**src/rtl/serial_config_sequencer_pkg.sv**
```systemverilog
// rtl/serial_config_sequencer_pkg.sv - sequencer states, gain/frame widths and frame builder (SER_PARITY_EN)
package serial_cfg_pkg;

  typedef enum logic [2:0] {
    IDLE,
    RST_HOLD,
    WAIT_RDY,
    SHIFT,
    SETTLE,
    MONITOR,
    DONE,
    ERR
  } state_e;

  localparam int GAINA1_W = 3;
  localparam int GAINA2_W = 2;

`ifdef SER_PARITY_EN
  localparam int FRAME_W = 9;
`else
  localparam int FRAME_W = 8;
`endif

  localparam int BIT_IDX_W = $clog2(FRAME_W);

  // Frame is sent MSB-first; the parity bit, when present, goes out last.
  function automatic logic [FRAME_W-1:0] build_frame(input logic [GAINA1_W-1:0] gain_a1,
                                                     input logic [GAINA2_W-1:0] gain_a2);
    logic [7:0] base;
    base = {gain_a1, gain_a2, 3'b000};
`ifdef SER_PARITY_EN
    return {base, ~^base};
`else
    return base;
`endif
  endfunction

endpackage

```
**src/rtl/serial_config_sequencer_sclk_phase_gen.sv**
```systemverilog
// rtl/serial_config_sequencer_sclk_phase_gen.sv - sclk divider: rise strobe at end of low phase, bit_done at end of high phase
module sclk_phase_gen #(
  parameter int CLK_DIV = 4
) (
  input  logic i_clk,
  input  logic i_reset,
  input  logic i_en,
  output logic o_rise_en,
  output logic o_bit_done
);

  localparam int HALF  = CLK_DIV / 2;
  localparam int DIV_W = ($clog2(CLK_DIV) > 0) ? $clog2(CLK_DIV) : 1;

  logic [DIV_W-1:0] div_q;
  logic [DIV_W-1:0] div_d;

  assign o_rise_en  = i_en && (div_q == DIV_W'(HALF - 1));
  assign o_bit_done = i_en && (div_q == DIV_W'(CLK_DIV - 1));

  always_comb begin
    div_d = div_q + 1'b1;
    if (!i_en || o_bit_done) begin
      div_d = '0;
    end
  end

  always_ff @(posedge i_clk) begin
    if (i_reset) begin
      div_q <= '0;
    end else begin
      div_q <= div_d;
    end
  end

endmodule

```
**src/rtl/serial_config_sequencer.sv**
```systemverilog
// rtl/serial_config_sequencer.sv - backend bring-up: reset hold, ready wait, gain frame shift, VCO1-fast monitor.
// Frame width and odd parity bit selected by SER_PARITY_EN.
module serial_config_sequencer
  import serial_cfg_pkg::*;
#(
  parameter int CLK_DIV    = 4,
  parameter int RST_CYC    = 8,
  parameter int READY_TO   = 64,
  parameter int SETTLE_CYC = 16,
  parameter int MON_CYC    = 32
) (
  input  logic                i_clk,
  input  logic                i_reset,
  input  logic                i_start,
  input  logic [GAINA1_W-1:0] i_cfg_gainA1,
  input  logic [GAINA2_W-1:0] i_cfg_gainA2,
  input  logic                i_ready,
  input  logic                i_vco1_fast,
  output logic                o_resetbAll,
  output logic                o_sclk,
  output logic                o_sdout,
  output logic                o_busy,
  output logic                o_done,
  output logic                o_error,
  output logic                o_vco1_fast_seen
);

  localparam int MAX_A = (RST_CYC > READY_TO) ? RST_CYC : READY_TO;
  localparam int MAX_B = (SETTLE_CYC > MON_CYC) ? SETTLE_CYC : MON_CYC;
  localparam int MAX_P = (MAX_A > MAX_B) ? MAX_A : MAX_B;
  localparam int CNT_W = $clog2(MAX_P) + 1;

  state_e               state_q;
  logic [CNT_W-1:0]     cnt_q;
  logic [CNT_W-1:0]     cnt_inc;
  logic [BIT_IDX_W-1:0] bit_idx_q;
  logic [BIT_IDX_W-1:0] next_idx;
  logic [FRAME_W-1:0]   frame_q;
  logic                 started_q;
  logic                 vco_meta_q;
  logic                 vco_sync_q;
  logic                 rise_en;
  logic                 bit_done;

  assign cnt_inc  = (cnt_q == {CNT_W{1'b1}}) ? cnt_q : cnt_q + 1'b1;
  assign next_idx = bit_idx_q - 1'b1;

  sclk_phase_gen #(
    .CLK_DIV(CLK_DIV)
  ) u_phase (
    .i_clk     (i_clk),
    .i_reset   (i_reset),
    .i_en      (state_q == SHIFT),
    .o_rise_en (rise_en),
    .o_bit_done(bit_done)
  );

  always_ff @(posedge i_clk) begin
    if (i_reset) begin
      state_q          <= IDLE;
      cnt_q            <= '0;
      bit_idx_q        <= '0;
      frame_q          <= '0;
      started_q        <= 1'b0;
      vco_meta_q       <= 1'b0;
      vco_sync_q       <= 1'b0;
      o_resetbAll      <= 1'b0;
      o_sclk           <= 1'b0;
      o_sdout          <= 1'b0;
      o_busy           <= 1'b0;
      o_done           <= 1'b0;
      o_error          <= 1'b0;
      o_vco1_fast_seen <= 1'b0;
    end else begin
      vco_meta_q <= i_vco1_fast;
      vco_sync_q <= vco_meta_q;
      o_done     <= 1'b0;

      case (state_q)
        IDLE: begin
          o_resetbAll <= started_q;
          if (i_start) begin
            state_q          <= RST_HOLD;
            cnt_q            <= '0;
            frame_q          <= build_frame(i_cfg_gainA1, i_cfg_gainA2);
            started_q        <= 1'b1;
            o_resetbAll      <= 1'b0;
            o_busy           <= 1'b1;
            o_error          <= 1'b0;
            o_vco1_fast_seen <= 1'b0;
          end
        end

        RST_HOLD: begin
          if (cnt_q == CNT_W'(RST_CYC - 1)) begin
            state_q     <= WAIT_RDY;
            cnt_q       <= '0;
            o_resetbAll <= 1'b1;
          end else begin
            cnt_q <= cnt_inc;
          end
        end

        // Ready is checked before the timeout so a late-but-present ready still proceeds.
        WAIT_RDY: begin
          if (i_ready) begin
            state_q   <= SHIFT;
            bit_idx_q <= BIT_IDX_W'(FRAME_W - 1);
            o_sdout   <= frame_q[FRAME_W-1];
            o_sclk    <= 1'b0;
          end else if (cnt_q == CNT_W'(READY_TO - 1)) begin
            state_q <= ERR;
            o_error <= 1'b1;
            o_busy  <= 1'b0;
          end else begin
            cnt_q <= cnt_inc;
          end
        end

        SHIFT: begin
          if (!i_ready) begin
            state_q <= ERR;
            o_sclk  <= 1'b0;
            o_sdout <= 1'b0;
            o_error <= 1'b1;
            o_busy  <= 1'b0;
          end else if (bit_done) begin
            o_sclk <= 1'b0;
            if (bit_idx_q == '0) begin
              state_q <= SETTLE;
              cnt_q   <= '0;
              o_sdout <= 1'b0;
            end else begin
              bit_idx_q <= next_idx;
              o_sdout   <= frame_q[next_idx];
            end
          end else if (rise_en) begin
            o_sclk <= 1'b1;
          end
        end

        SETTLE: begin
          if (cnt_q == CNT_W'(SETTLE_CYC - 1)) begin
            state_q <= MONITOR;
            cnt_q   <= '0;
          end else begin
            cnt_q <= cnt_inc;
          end
        end

        MONITOR: begin
          o_vco1_fast_seen <= o_vco1_fast_seen | vco_sync_q;
          if (cnt_q == CNT_W'(MON_CYC - 1)) begin
            state_q <= DONE;
            o_done  <= 1'b1;
            o_busy  <= 1'b0;
          end else begin
            cnt_q <= cnt_inc;
          end
        end

        DONE: begin
          state_q <= IDLE;
        end

        ERR: begin
          state_q <= IDLE;
          o_sclk  <= 1'b0;
          o_sdout <= 1'b0;
        end

        default: begin
          state_q <= IDLE;
        end
      endcase
    end
  end

endmodule

```
**config.mk**
```make
export PLATFORM = ihp-sg13g2
export DESIGN_NAME = serial_config_sequencer
export DESIGN_NICKNAME = d
export VERILOG_FILES = /design/src/rtl/serial_config_sequencer_pkg.sv /design/src/rtl/serial_config_sequencer_sclk_phase_gen.sv /design/src/rtl/serial_config_sequencer.sv
export SDC_FILE = /design/constraint.sdc
export NUM_CORES = 1
export LEC_CHECK = 0
export ABC_AREA = 1
export ABC_CLOCK_PERIOD_IN_PS = 3100
export BUFFER_PORTS_ARGS = -buffer_cell sg13g2_buf_2
export CELL_PAD_IN_SITES_DETAIL_PLACEMENT = 0
export CELL_PAD_IN_SITES_GLOBAL_PLACEMENT = 1
export CORE_MARGIN = 20
export CORE_UTILIZATION = 25
export CTS_BUF_LIST = sg13g2_buf_16
export DETAILED_ROUTE_END_ITERATION = 7
export PLACE_DENSITY = 0.55
export SKIP_CTS_REPAIR_TIMING = 1
export SYNTH_ARGS = -nofsm -noshare
export SYNTH_HDL_FRONTEND = slang
export SYNTH_SLANG_ARGS = --single-unit
```
**constraint.sdc**
```tcl
create_clock -name i_clk -period 3.1 [get_ports i_clk]
set_clock_uncertainty 0.05 [all_clocks]
set_input_delay 0.31 -clock i_clk [delete_from_list [all_inputs] [get_ports i_clk]]
set_output_delay 0.31 -clock i_clk [all_outputs]
set_load 0.05 [all_outputs]
```
==> impl_metrics.py, run 1 <==
metrics = {
    "floorplanning": {
        "dieWidth_um": 151,
        "core-area_sq_um": 11700,
        "start_util_pct": 26.3,
        "n_tap_cell": 0,
        "ios": 17,
        "dieArea_sq_um": 22800,
        "die_h_um": 151,
        "core.rowCount": 28,
    },
    "place": {
        "globalplace.congestion": 0.490,
        "place_ws_ns": 1.55,
        "dp_cells": 274,
        "hpwlAfterDp_um": 4590,
        "placed_cell_area_sq_um": 3440,
        "port_buffers": 16,
    },
    "clocking": {
        "root_buffer": "buf_16",
        "cts.clk_slew.worst_paths_ns": 0.02,
        "clock_latency_ns": 0.16,
        "clockBufferDepth": 2,
        "cts_tree": "built",
        "numCtsBuffers": 9,
        "clkSinkCount": 30,
        "cts.htree.levels": 3,
    },
    "routing": {
        "finalWirelength_um": 5720,
        "drc": 0,
        "via_per_inst": 5.36,
        "vias": 1527,
        "wire_per_inst_um": 20.1,
        "antenna_left": 0,
        "drt-initial-drc-count": 62,
        "drtPass1Iterations": 4,
    },
    "pwr": {
        "ir_drop_mv": 4.24,
        "p_per_area_nw_per_um2": 427,
        "power_mw": 1.65,
        "p_leak_nw": 502,
    },
    "layout": {
        "n_antenna_cell": 0,
        "fin_area_sq_um": 3860,
        "drive_above_1_share_pct": 11.6,
        "instances_no_fill": 285,
        "nets": 295,
        "syn_to_final_growth_pct": 25.4,
        "final_util_pct": 33.0,
    },
    "setup_path": {
        "criticalPathCategory": "reg2reg",
        "slowest_delay_ns": 0.27,
        "cp_top_family": "simple AND/OR/NAND/NOR gates",
        "critPathSlowestCell": "nand4_1",
        "worst_path_most_repeated_cell": "nand2_2",
        "worstPathRequired_ns": 3.09,
        "end_kind": "flip-flop",
        "cp_num_buf_inv": 3,
        "critPathArrivalTime_ns": 1.53,
        "cp-start-kind": "flip-flop",
        "cp_cell_sequence": "nand2_2, nor3_2, nand4_1, inv_1, nand2_1, nand2_2, buf_1, inv_2, a21oi_1, nor2_1",
        "crit_path_max_fanout": 7,
    },
    "timing": {
        "rsz0062_at_grt": "false",
        "finalCritPeriodShare_pct": 49.6,
        "worst_slack_ns": 1.56,
        "hold_violations": 0,
        "max_freq_ghz": 0.651,
        "setup_viol": 0,
        "period_minus_slack_ns": 1.54,
        "worst_slew_pin_slew_ns": 0.249,
        "fin_setup_tns_ns": 0,
        "slew_headroom_pct": 90.1,
        "drv_fanout": 0,
        "timing.hold.ws_ns": 0.206,
        "drv_slew": 0,
    },
    "yosys": {
        "synth_cell_types": 26,
        "syn_area_sq_um": 3080,
        "ys.flop_type": "dfrbpq_1",
        "netlist_top_cells_area": "dfrbpq_1 48%, nor2_1 8.3%, a21oi_1 8.0%",
        "yosysWarnings": 1,
        "syn_avg_cell_area_sq_um": 13.5,
        "ys_seq_elements": 30,
        "yosysSeqAreaShare_pct": 47.8,
        "synth_cells": 227,
        "yosys-top-cells-count": "35 x nor2_1, 32 x nand2_1, 30 x dfrbpq_1, 30 x inv_1, 27 x a21oi_1",
        "yosysTopAreaCellShare_pct": 47.8,
        "yosysTopAreaCell": "dfrbpq_1",
        "synth_most_common_cell": "nor2_1",
    },
    "global_route": {
        "grt_start_max_net_pins": 9,
        "grt_pass1_vias": 1678,
        "antenna_found_initial": 0,
        "grt.total_usage_pct": 3.82,
        "grt_pass1_wl_um": 9470,
        "grt_overflow": 0,
    },
    "job": {
        "maxCapViolCount": 0,
    },
    "run_status": {
        "outcome": "finished, final reports clean",
    },
    "min_path": {
        "min_path_type": "reg2reg",
    },
}
[cell usage in the layout, fill, tap and decap left out]
cell,n
nand3_1,7
nand2b_1,2
nor2b_1,8
and2_1,1
nor2_1,35
buf_1,5
nor4_1,2
a21o_1,1
dfrbpq_1,30
a21oi_1,27
xnor2_1,1
nand2_1,32
nor2b_2,1
nor3_2,1
a22oi_1,1
buf_2,16
nand2_2,3
xor2_1,1
nand4_1,5
tiehi,30
a221oi_1,1
nor3_1,10
inv_2,3
and3_1,1
buf_16,9
inv_1,32
o21ai_1,20
[layout make-up]
class,count,area (sq um)
fillers,807,7830
flip-flops and latches,30,1470
multi-input cells,160,1380
clock buffers,9,408
tie cells,30,218
inverters,33,185
repair buffers,21,181
clock inverters,2,10.9
[worst paths after layout]
check	start	to	slack, ns	depth (start not counted)
setup / recovery	cnt_q[0]$_SDFFE_PP0P_	cnt_q[3]$_SDFFE_PP0P_	1.56	10
hold reg to reg	vco_meta_q$_SDFF_PP0_	vco_sync_q$_SDFF_PP0_	0.21	1
hold / removal	vco_meta_q$_SDFF_PP0_	vco_sync_q$_SDFF_PP0_	0.21	1
setup reg to reg	cnt_q[0]$_SDFFE_PP0P_	cnt_q[3]$_SDFFE_PP0P_	1.56	10
[report_power, final]
part / switching, mW / internal, mW
sequential: 0.0435 / 0.639
combinational: 0.254 / 0.142
clock: 0.145 / 0.422
total: 0.442 / 1.20
[flip-flops by register name (all words and copies together) (netlist names)]
name,cells
vco_sync_q,1
o_error,1
vco_meta_q,1
frame_q,5
cnt_q,7
o_done,1
state_q,3
bit_idx_q,3
o_vco1_fast_seen,1
o_busy,1
u_phase.div_q,2
started_q,1
o_sdout,1
o_resetbAll,1
o_sclk,1
[routing by layer]
layer	GRT usage (%)	vias to the layer above	wire length, um
Metal5	0	-	9
Metal4	0	4	71
Metal3	6.82	25	2640
Metal2	8.63	647	3000
Metal1	-	851	-
[cell families (layout without fill, tap and decap cells)]
kind of cell    count (synthesis)  in the layout  share of synthesized area, %
simple gates                  108            108                          29.0
flops                          30             30                          47.8
compound gates                 50             50                          15.1
other cells                     1             30                         0.236
xor+xnor                        2              2                         0.944
buf+inv                        36             65                          6.96
Power figures use the tool's default switching activity.
==> run 2, diff against run 1 <==
Settings changed: ABC_CLOCK_PERIOD_IN_PS 3100 to 1300, PLACE_DENSITY 0.55 to 0.57.
Clock period 3.1 ns to 1.3 ns, I/O delays scaled along.
==> impl_metrics.py, run 2 (same netlist as run 1, synthesis figures left out) <==
metrics = {
    "timing": {
        "slew_headroom_pct": 91.8,
        "max_freq_ghz": 0.791,
        "period_minus_slack_ns": 1.26,
        "drv_slew": 0,
        "finalCritPeriodShare_pct": 97.3,
        "drv_fanout": 0,
        "worst_slack_ns": 0.0355,
        "rsz0062_at_grt": "true",
        "hold_violations": 0,
        "setup_viol": 0,
        "timing.hold.ws_ns": 0.0744,
        "fin_setup_tns_ns": 0,
        "worst_slew_pin_slew_ns": 0.205,
    },
    "pwr": {
        "combPwrFrac_pct": 28.4,
        "power_mw": 4.13,
        "p_per_area_nw_per_um2": 980,
        "p_int_mw": 3.01,
        "p_leak_nw": 483,
        "switching_power_mw": 1.12,
        "power_frac_seq_pct": 38.7,
        "clkPwrFrac_pct": 32.9,
        "ir_drop_mv": 5.85,
        "p_sw_share_pct": 27.2,
    },
    "layout": {
        "drive_above_1_share_pct": 15.7,
        "nets": 335,
        "largest_reg_flops": 7,
        "nFillCells": 791,
        "final_util_pct": 36.1,
        "regMostFlops": "cnt_q",
        "final_common_cell": "buf_1",
        "fin_area_sq_um": 4220,
        "syn_to_final_growth_pct": 37.2,
        "instances_no_fill": 325,
        "reg_top3": "cnt_q: 7 flops, frame_q: 5 flops",
        "n_antenna_cell": 0,
        "mostFrequentLayoutCells": "39 x buf_1, 35 x nor2_1, 31 x inv_1",
    },
    "place": {
        "globalplace.congestion": 0.491,
        "dp_cells": 307,
        "port_buffers": 16,
        "place_ws_ns": -0.00514,
        "placed_cell_area_sq_um": 3690,
        "hpwlAfterDp_um": 4630,
    },
    "floorplanning": {
        "dieArea_sq_um": 22800,
        "die_h_um": 151,
        "ios": 17,
        "n_tap_cell": 0,
        "start_util_pct": 26.3,
        "core-area_sq_um": 11700,
        "core.rowCount": 28,
        "dieWidth_um": 151,
    },
    "setup_path": {
        "end_kind": "flip-flop",
        "worst_path_most_repeated_cell": "nand2_2",
        "cp-start-kind": "flip-flop",
        "critPathArrivalTime_ns": 1.25,
        "crit-reg2reg-launch": "cnt_q[0]$_SDFFE_PP0P_",
        "crit_path_max_fanout": 4,
        "worstPathRequired_ns": 1.29,
        "cp_cell_sequence": "nand2_2, nor3_2, buf_2, nand2_2, nand2_2, nand2_2, nor2b_2, nand3_1, nand2_1, nand2_1, nor2b_1",
        "criticalPathCategory": "reg2reg",
        "slowest_delay_ns": 0.18,
        "critPathSlowestCell": "dfrbpq_2",
        "worstSetupStartpoint": "cnt_q[0]$_SDFFE_PP0P_",
    },
    "min_path": {
        "hp-start": "i_vco1_fast",
        "min_path_type": "in2reg",
    },
    "global_route": {
        "antenna_found_initial": 0,
        "grt_overflow": 0,
        "grt_pass1_wl_um": 9760,
        "grt.total_usage_pct": 3.94,
        "grt_pass1_vias": 1760,
        "grt_start_max_net_pins": 9,
    },
    "clocking": {
        "cts.clk_slew.worst_paths_ns": 0.02,
        "clock_latency_ns": 0.16,
        "clockBufferDepth": 2,
        "root_buffer": "buf_16",
        "numCtsBuffers": 9,
        "clkSinkCount": 30,
        "cts.htree.levels": 3,
        "cts_tree": "built",
    },
    "routing": {
        "via_per_inst": 5.14,
        "drtPass1Iterations": 4,
        "wire_per_inst_um": 18.5,
        "finalWirelength_um": 6010,
        "vias": 1671,
        "drt-initial-drc-count": 60,
        "wl_metal4_um": 125,
        "metal2_length_um": 3060,
        "wl_metal3_um": 2830,
        "antenna_left": 0,
        "drc": 0,
    },
    "job": {
        "maxCapViolCount": 0,
    },
    "run_status": {
        "outcome": "finished, final reports clean",
    },
}
[run 2: cell types whose count changed in the layout (fill, tap and decap cells not counted), sizes merged]
cell	previous run	this run
buf	30	70
[run 2: layout make-up]
class                           instances  area (sq um)  share of cell area [%]
Inverter                               33           187                    4.43
Sequential cell                        30          1480                    35.0
Clock buffer                            9           408                    9.68
Multi-Input combinational cell        160          1420                    33.7
Timing Repair Buffer                   61           497                    11.8
Clock inverter                          2          10.9                   0.258
Tie cell                               30           218                    5.16
[run 2: layer usage]
layer   vias to the layer above  global-route usage, %  share of wire [%]
Metal5                        -                      0                  0
Metal4                        0                      0                2.1
Metal3                       20                   6.79                 47
Metal2                      715                   9.23                 51
Metal1                      936                      -                  -
[run 2: final timing paths]
kind                        endpoint  slack (ns)  cells after the start
min reg2reg    vco_sync_q$_SDFF_PP0_        0.21                      1
max          state_q[0]$_SDFFE_PP0P_        0.04                     11
min            vco_meta_q$_SDFF_PP0_        0.07                      2
max reg2reg  state_q[0]$_SDFFE_PP0P_        0.04                     11
[run 2: power by group through the flow]
stage	Clock (mW)	Combinational (mW)	Sequential (mW)
2_1_floorplan	0	0.655	1.69
3_3_place_gp	0	1.11	1.61
3_5_place_dp	0	1.09	1.61
4_1_cts	1.39	1.10	1.60
5_1_grt	1.43	1.32	1.62
6_report	1.36	1.17	1.60
[run 2: worst max-delay path, delay by kind of cell (launching register included)]
kind	cells	cell delay, ns
AND/OR/NAND/NOR	10	0.79
buffers and inverters	1	0.13
flip-flops	1	0.18
==> run 3, diff against run 2 <==
Settings changed: CTS_BUF_LIST sg13g2_buf_16 to not set, REMOVE_ABC_BUFFERS set to 1, SKIP_LAST_GASP set to 1.
==> impl_metrics.py, run 3 (same netlist as run 1, synthesis figures left out) <==
metrics = {
    "timing": {
        "slew_headroom_pct": 91.7,
        "hold_violations": 0,
        "setup_viol": 0,
        "period_minus_slack_ns": 1.24,
        "finalCritPeriodShare_pct": 95.7,
        "max_freq_ghz": 0.804,
        "rsz0062_at_grt": "true",
        "drv_slew": 0,
        "drv_fanout": 0,
        "worst_slew_pin_slew_ns": 0.207,
        "worst_slack_ns": 0.0564,
    },
    "layout": {
        "regMostFlops": "cnt_q",
        "multiInputGateArea_sq_um": 1420,
        "nFillCells": 819,
        "drive_above_1_share_pct": 15.6,
        "fin_area_sq_um": 4020,
        "final_common_cell": "buf_1",
        "syn_to_final_growth_pct": 30.7,
        "largest_reg_flops": 7,
        "reg_top3": "cnt_q: 7 flops, frame_q: 5 flops",
        "seq_area_sq_um": 1470,
        "mostFrequentLayoutCells": "44 x buf_1, 32 x nor2_1, 31 x inv_1",
        "n_antenna_cell": 0,
        "nets": 343,
    },
    "pwr": {
        "ir_drop_mv": 9.01,
        "p_leak_nw": 485,
        "power_mw": 3.24,
        "p_per_area_nw_per_um2": 807,
    },
    "setup_path": {
        "crit_path_max_fanout": 4,
        "critPathSlowestCell": "dfrbpq_1",
        "cp_cell_sequence": "nand2_2, nor3_2, buf_1, nand2_2, nor3_2, nor2_2, nand2_2, buf_2, o21ai_1, nor2_1",
        "cp_top_family": "simple AND/OR/NAND/NOR gates",
        "slowest_delay_ns": 0.19,
        "reg2reg_slack_ns": 0.06,
        "cp_num_buf_inv": 2,
        "r2r-end": "cnt_q[5]$_SDFFE_PP0P_",
        "end_kind": "flip-flop",
        "worst_path_most_repeated_cell": "nand2_2",
        "criticalPathCategory": "reg2reg",
        "r2r_cells": 10,
        "critPathArrivalTime_ns": 1.30,
        "cp-start-kind": "flip-flop",
        "worstPathRequired_ns": 1.36,
        "crit-reg2reg-launch": "cnt_q[0]$_SDFFE_PP0P_",
    },
    "clocking": {
        "root_buffer": "buf_4",
        "cts.htree.levels": 3,
        "clkSinkCount": 30,
        "numCtsBuffers": 9,
        "cts.clk_slew.worst_paths_ns": 0.04,
        "clockBufferDepth": 2,
        "cts_tree": "built",
        "clock_latency_ns": 0.23,
    },
    "place": {
        "placed_cell_area_sq_um": 3690,
        "globalplace.congestion": 0.481,
        "place_ws_ns": -0.0340,
        "hpwlAfterDp_um": 4780,
        "port_buffers": 16,
    },
    "routing": {
        "drc": 0,
        "vias": 1668,
        "drt-initial-drc-count": 78,
        "via_per_inst": 5.01,
        "finalWirelength_um": 6160,
        "drtPass1Iterations": 4,
        "wire_per_inst_um": 18.5,
        "antenna_left": 0,
    },
    "global_route": {
        "grt_pass1_vias": 1701,
        "grt_start_max_net_pins": 9,
        "grt_overflow": 0,
        "grt.total_usage_pct": 3.91,
        "antenna_found_initial": 0,
        "grt_pass1_wl_um": 9550,
    },
    "floorplanning": {
        "core-area_sq_um": 11700,
        "n_tap_cell": 0,
        "die_h_um": 151,
        "dieWidth_um": 151,
        "core.rowCount": 28,
        "start_util_pct": 26.3,
        "dieArea_sq_um": 22800,
        "ios": 17,
    },
    "min_path": {
        "min_path_type": "in2reg",
        "holdPathEnd": "frame_q[4]$_SDFFE_PP0P_",
        "hp-start": "i_cfg_gainA2[1]",
        "whs_path_depth": 3,
    },
    "job": {
        "maxCapViolCount": 0,
    },
    "run_status": {
        "outcome": "finished, final reports clean",
    },
}
[run 3: cell types whose count changed in the layout (fill, tap and decap cells not counted), sizes merged]
cell,delta
buf,+7
dlygate4sd3,+1
[run 3: power breakdown]
group	total [mW]	switching [mW]	internal (mW)
clock network	0.491	0.233	0.257
registers	1.60	0.0737	1.52
logic	1.16	0.698	0.459
[run 3: area by class of cell]
| type | count | area share, % |
|---|---|---|
| sequential | 30 | 36.7 |
| multi-input combinational | 160 | 35.3 |
| timing repair buffer | 69 | 14.3 |
| tie | 30 | 5.42 |
| inverter | 33 | 4.83 |
| clock buffer | 9 | 3.25 |
| clock inverter | 2 | 0.271 |
[run 3: worst max-delay path by stage]
stage / startpoint / slack (ns) / depth (start not counted) / end
4_1_cts: state_q[0]$_SDFFE_PP0P_ / -0.05 / 11 / cnt_q[1]$_SDFFE_PP0P_
2_1_floorplan: cnt_q[0]$_SDFFE_PP0P_ / 0.14 / 8 / state_q[0]$_SDFFE_PP0P_
6_report: cnt_q[0]$_SDFFE_PP0P_ / 0.06 / 10 / cnt_q[5]$_SDFFE_PP0P_
3_3_place_gp: state_q[0]$_SDFFE_PP0P_ / -0.04 / 10 / cnt_q[5]$_SDFFE_PP0P_
5_1_grt: cnt_q[0]$_SDFFE_PP0P_ / -0.04 / 10 / cnt_q[5]$_SDFFE_PP0P_
3_5_place_dp: state_q[0]$_SDFFE_PP0P_ / -0.03 / 11 / cnt_q[1]$_SDFFE_PP0P_
[run 3: metrics by stage]
stage,setup TNS (ns),hold slack [ns],util [%],cells
floorplan,0,0.133,-,253
global placement,-0.0929,0.199,31.6,306
detailed placement,-0.0896,0.201,31.6,306
CTS,-0.145,-0.00833,32.8,317
global route,-0.250,0.0343,34.4,333
finish,0,0.0539,34.4,333
[run 3: per-layer routing]
layer / routed length (um) / vias to the layer above / track usage [%] / share of wire, %
Metal5: 0 / - / 0 / 0
Metal4: 57 / 0 / 0 / 0.92
Metal3: 3030 / 13 / 7.04 / 49
Metal2: 3070 / 709 / 8.76 / 50
Metal1: - / 946 / - / -
[run 3: worst min-delay path, stage by stage]
cell,delay [ns]
buf_2,0.06
o21ai_1,0.08
a21oi_1,0.03
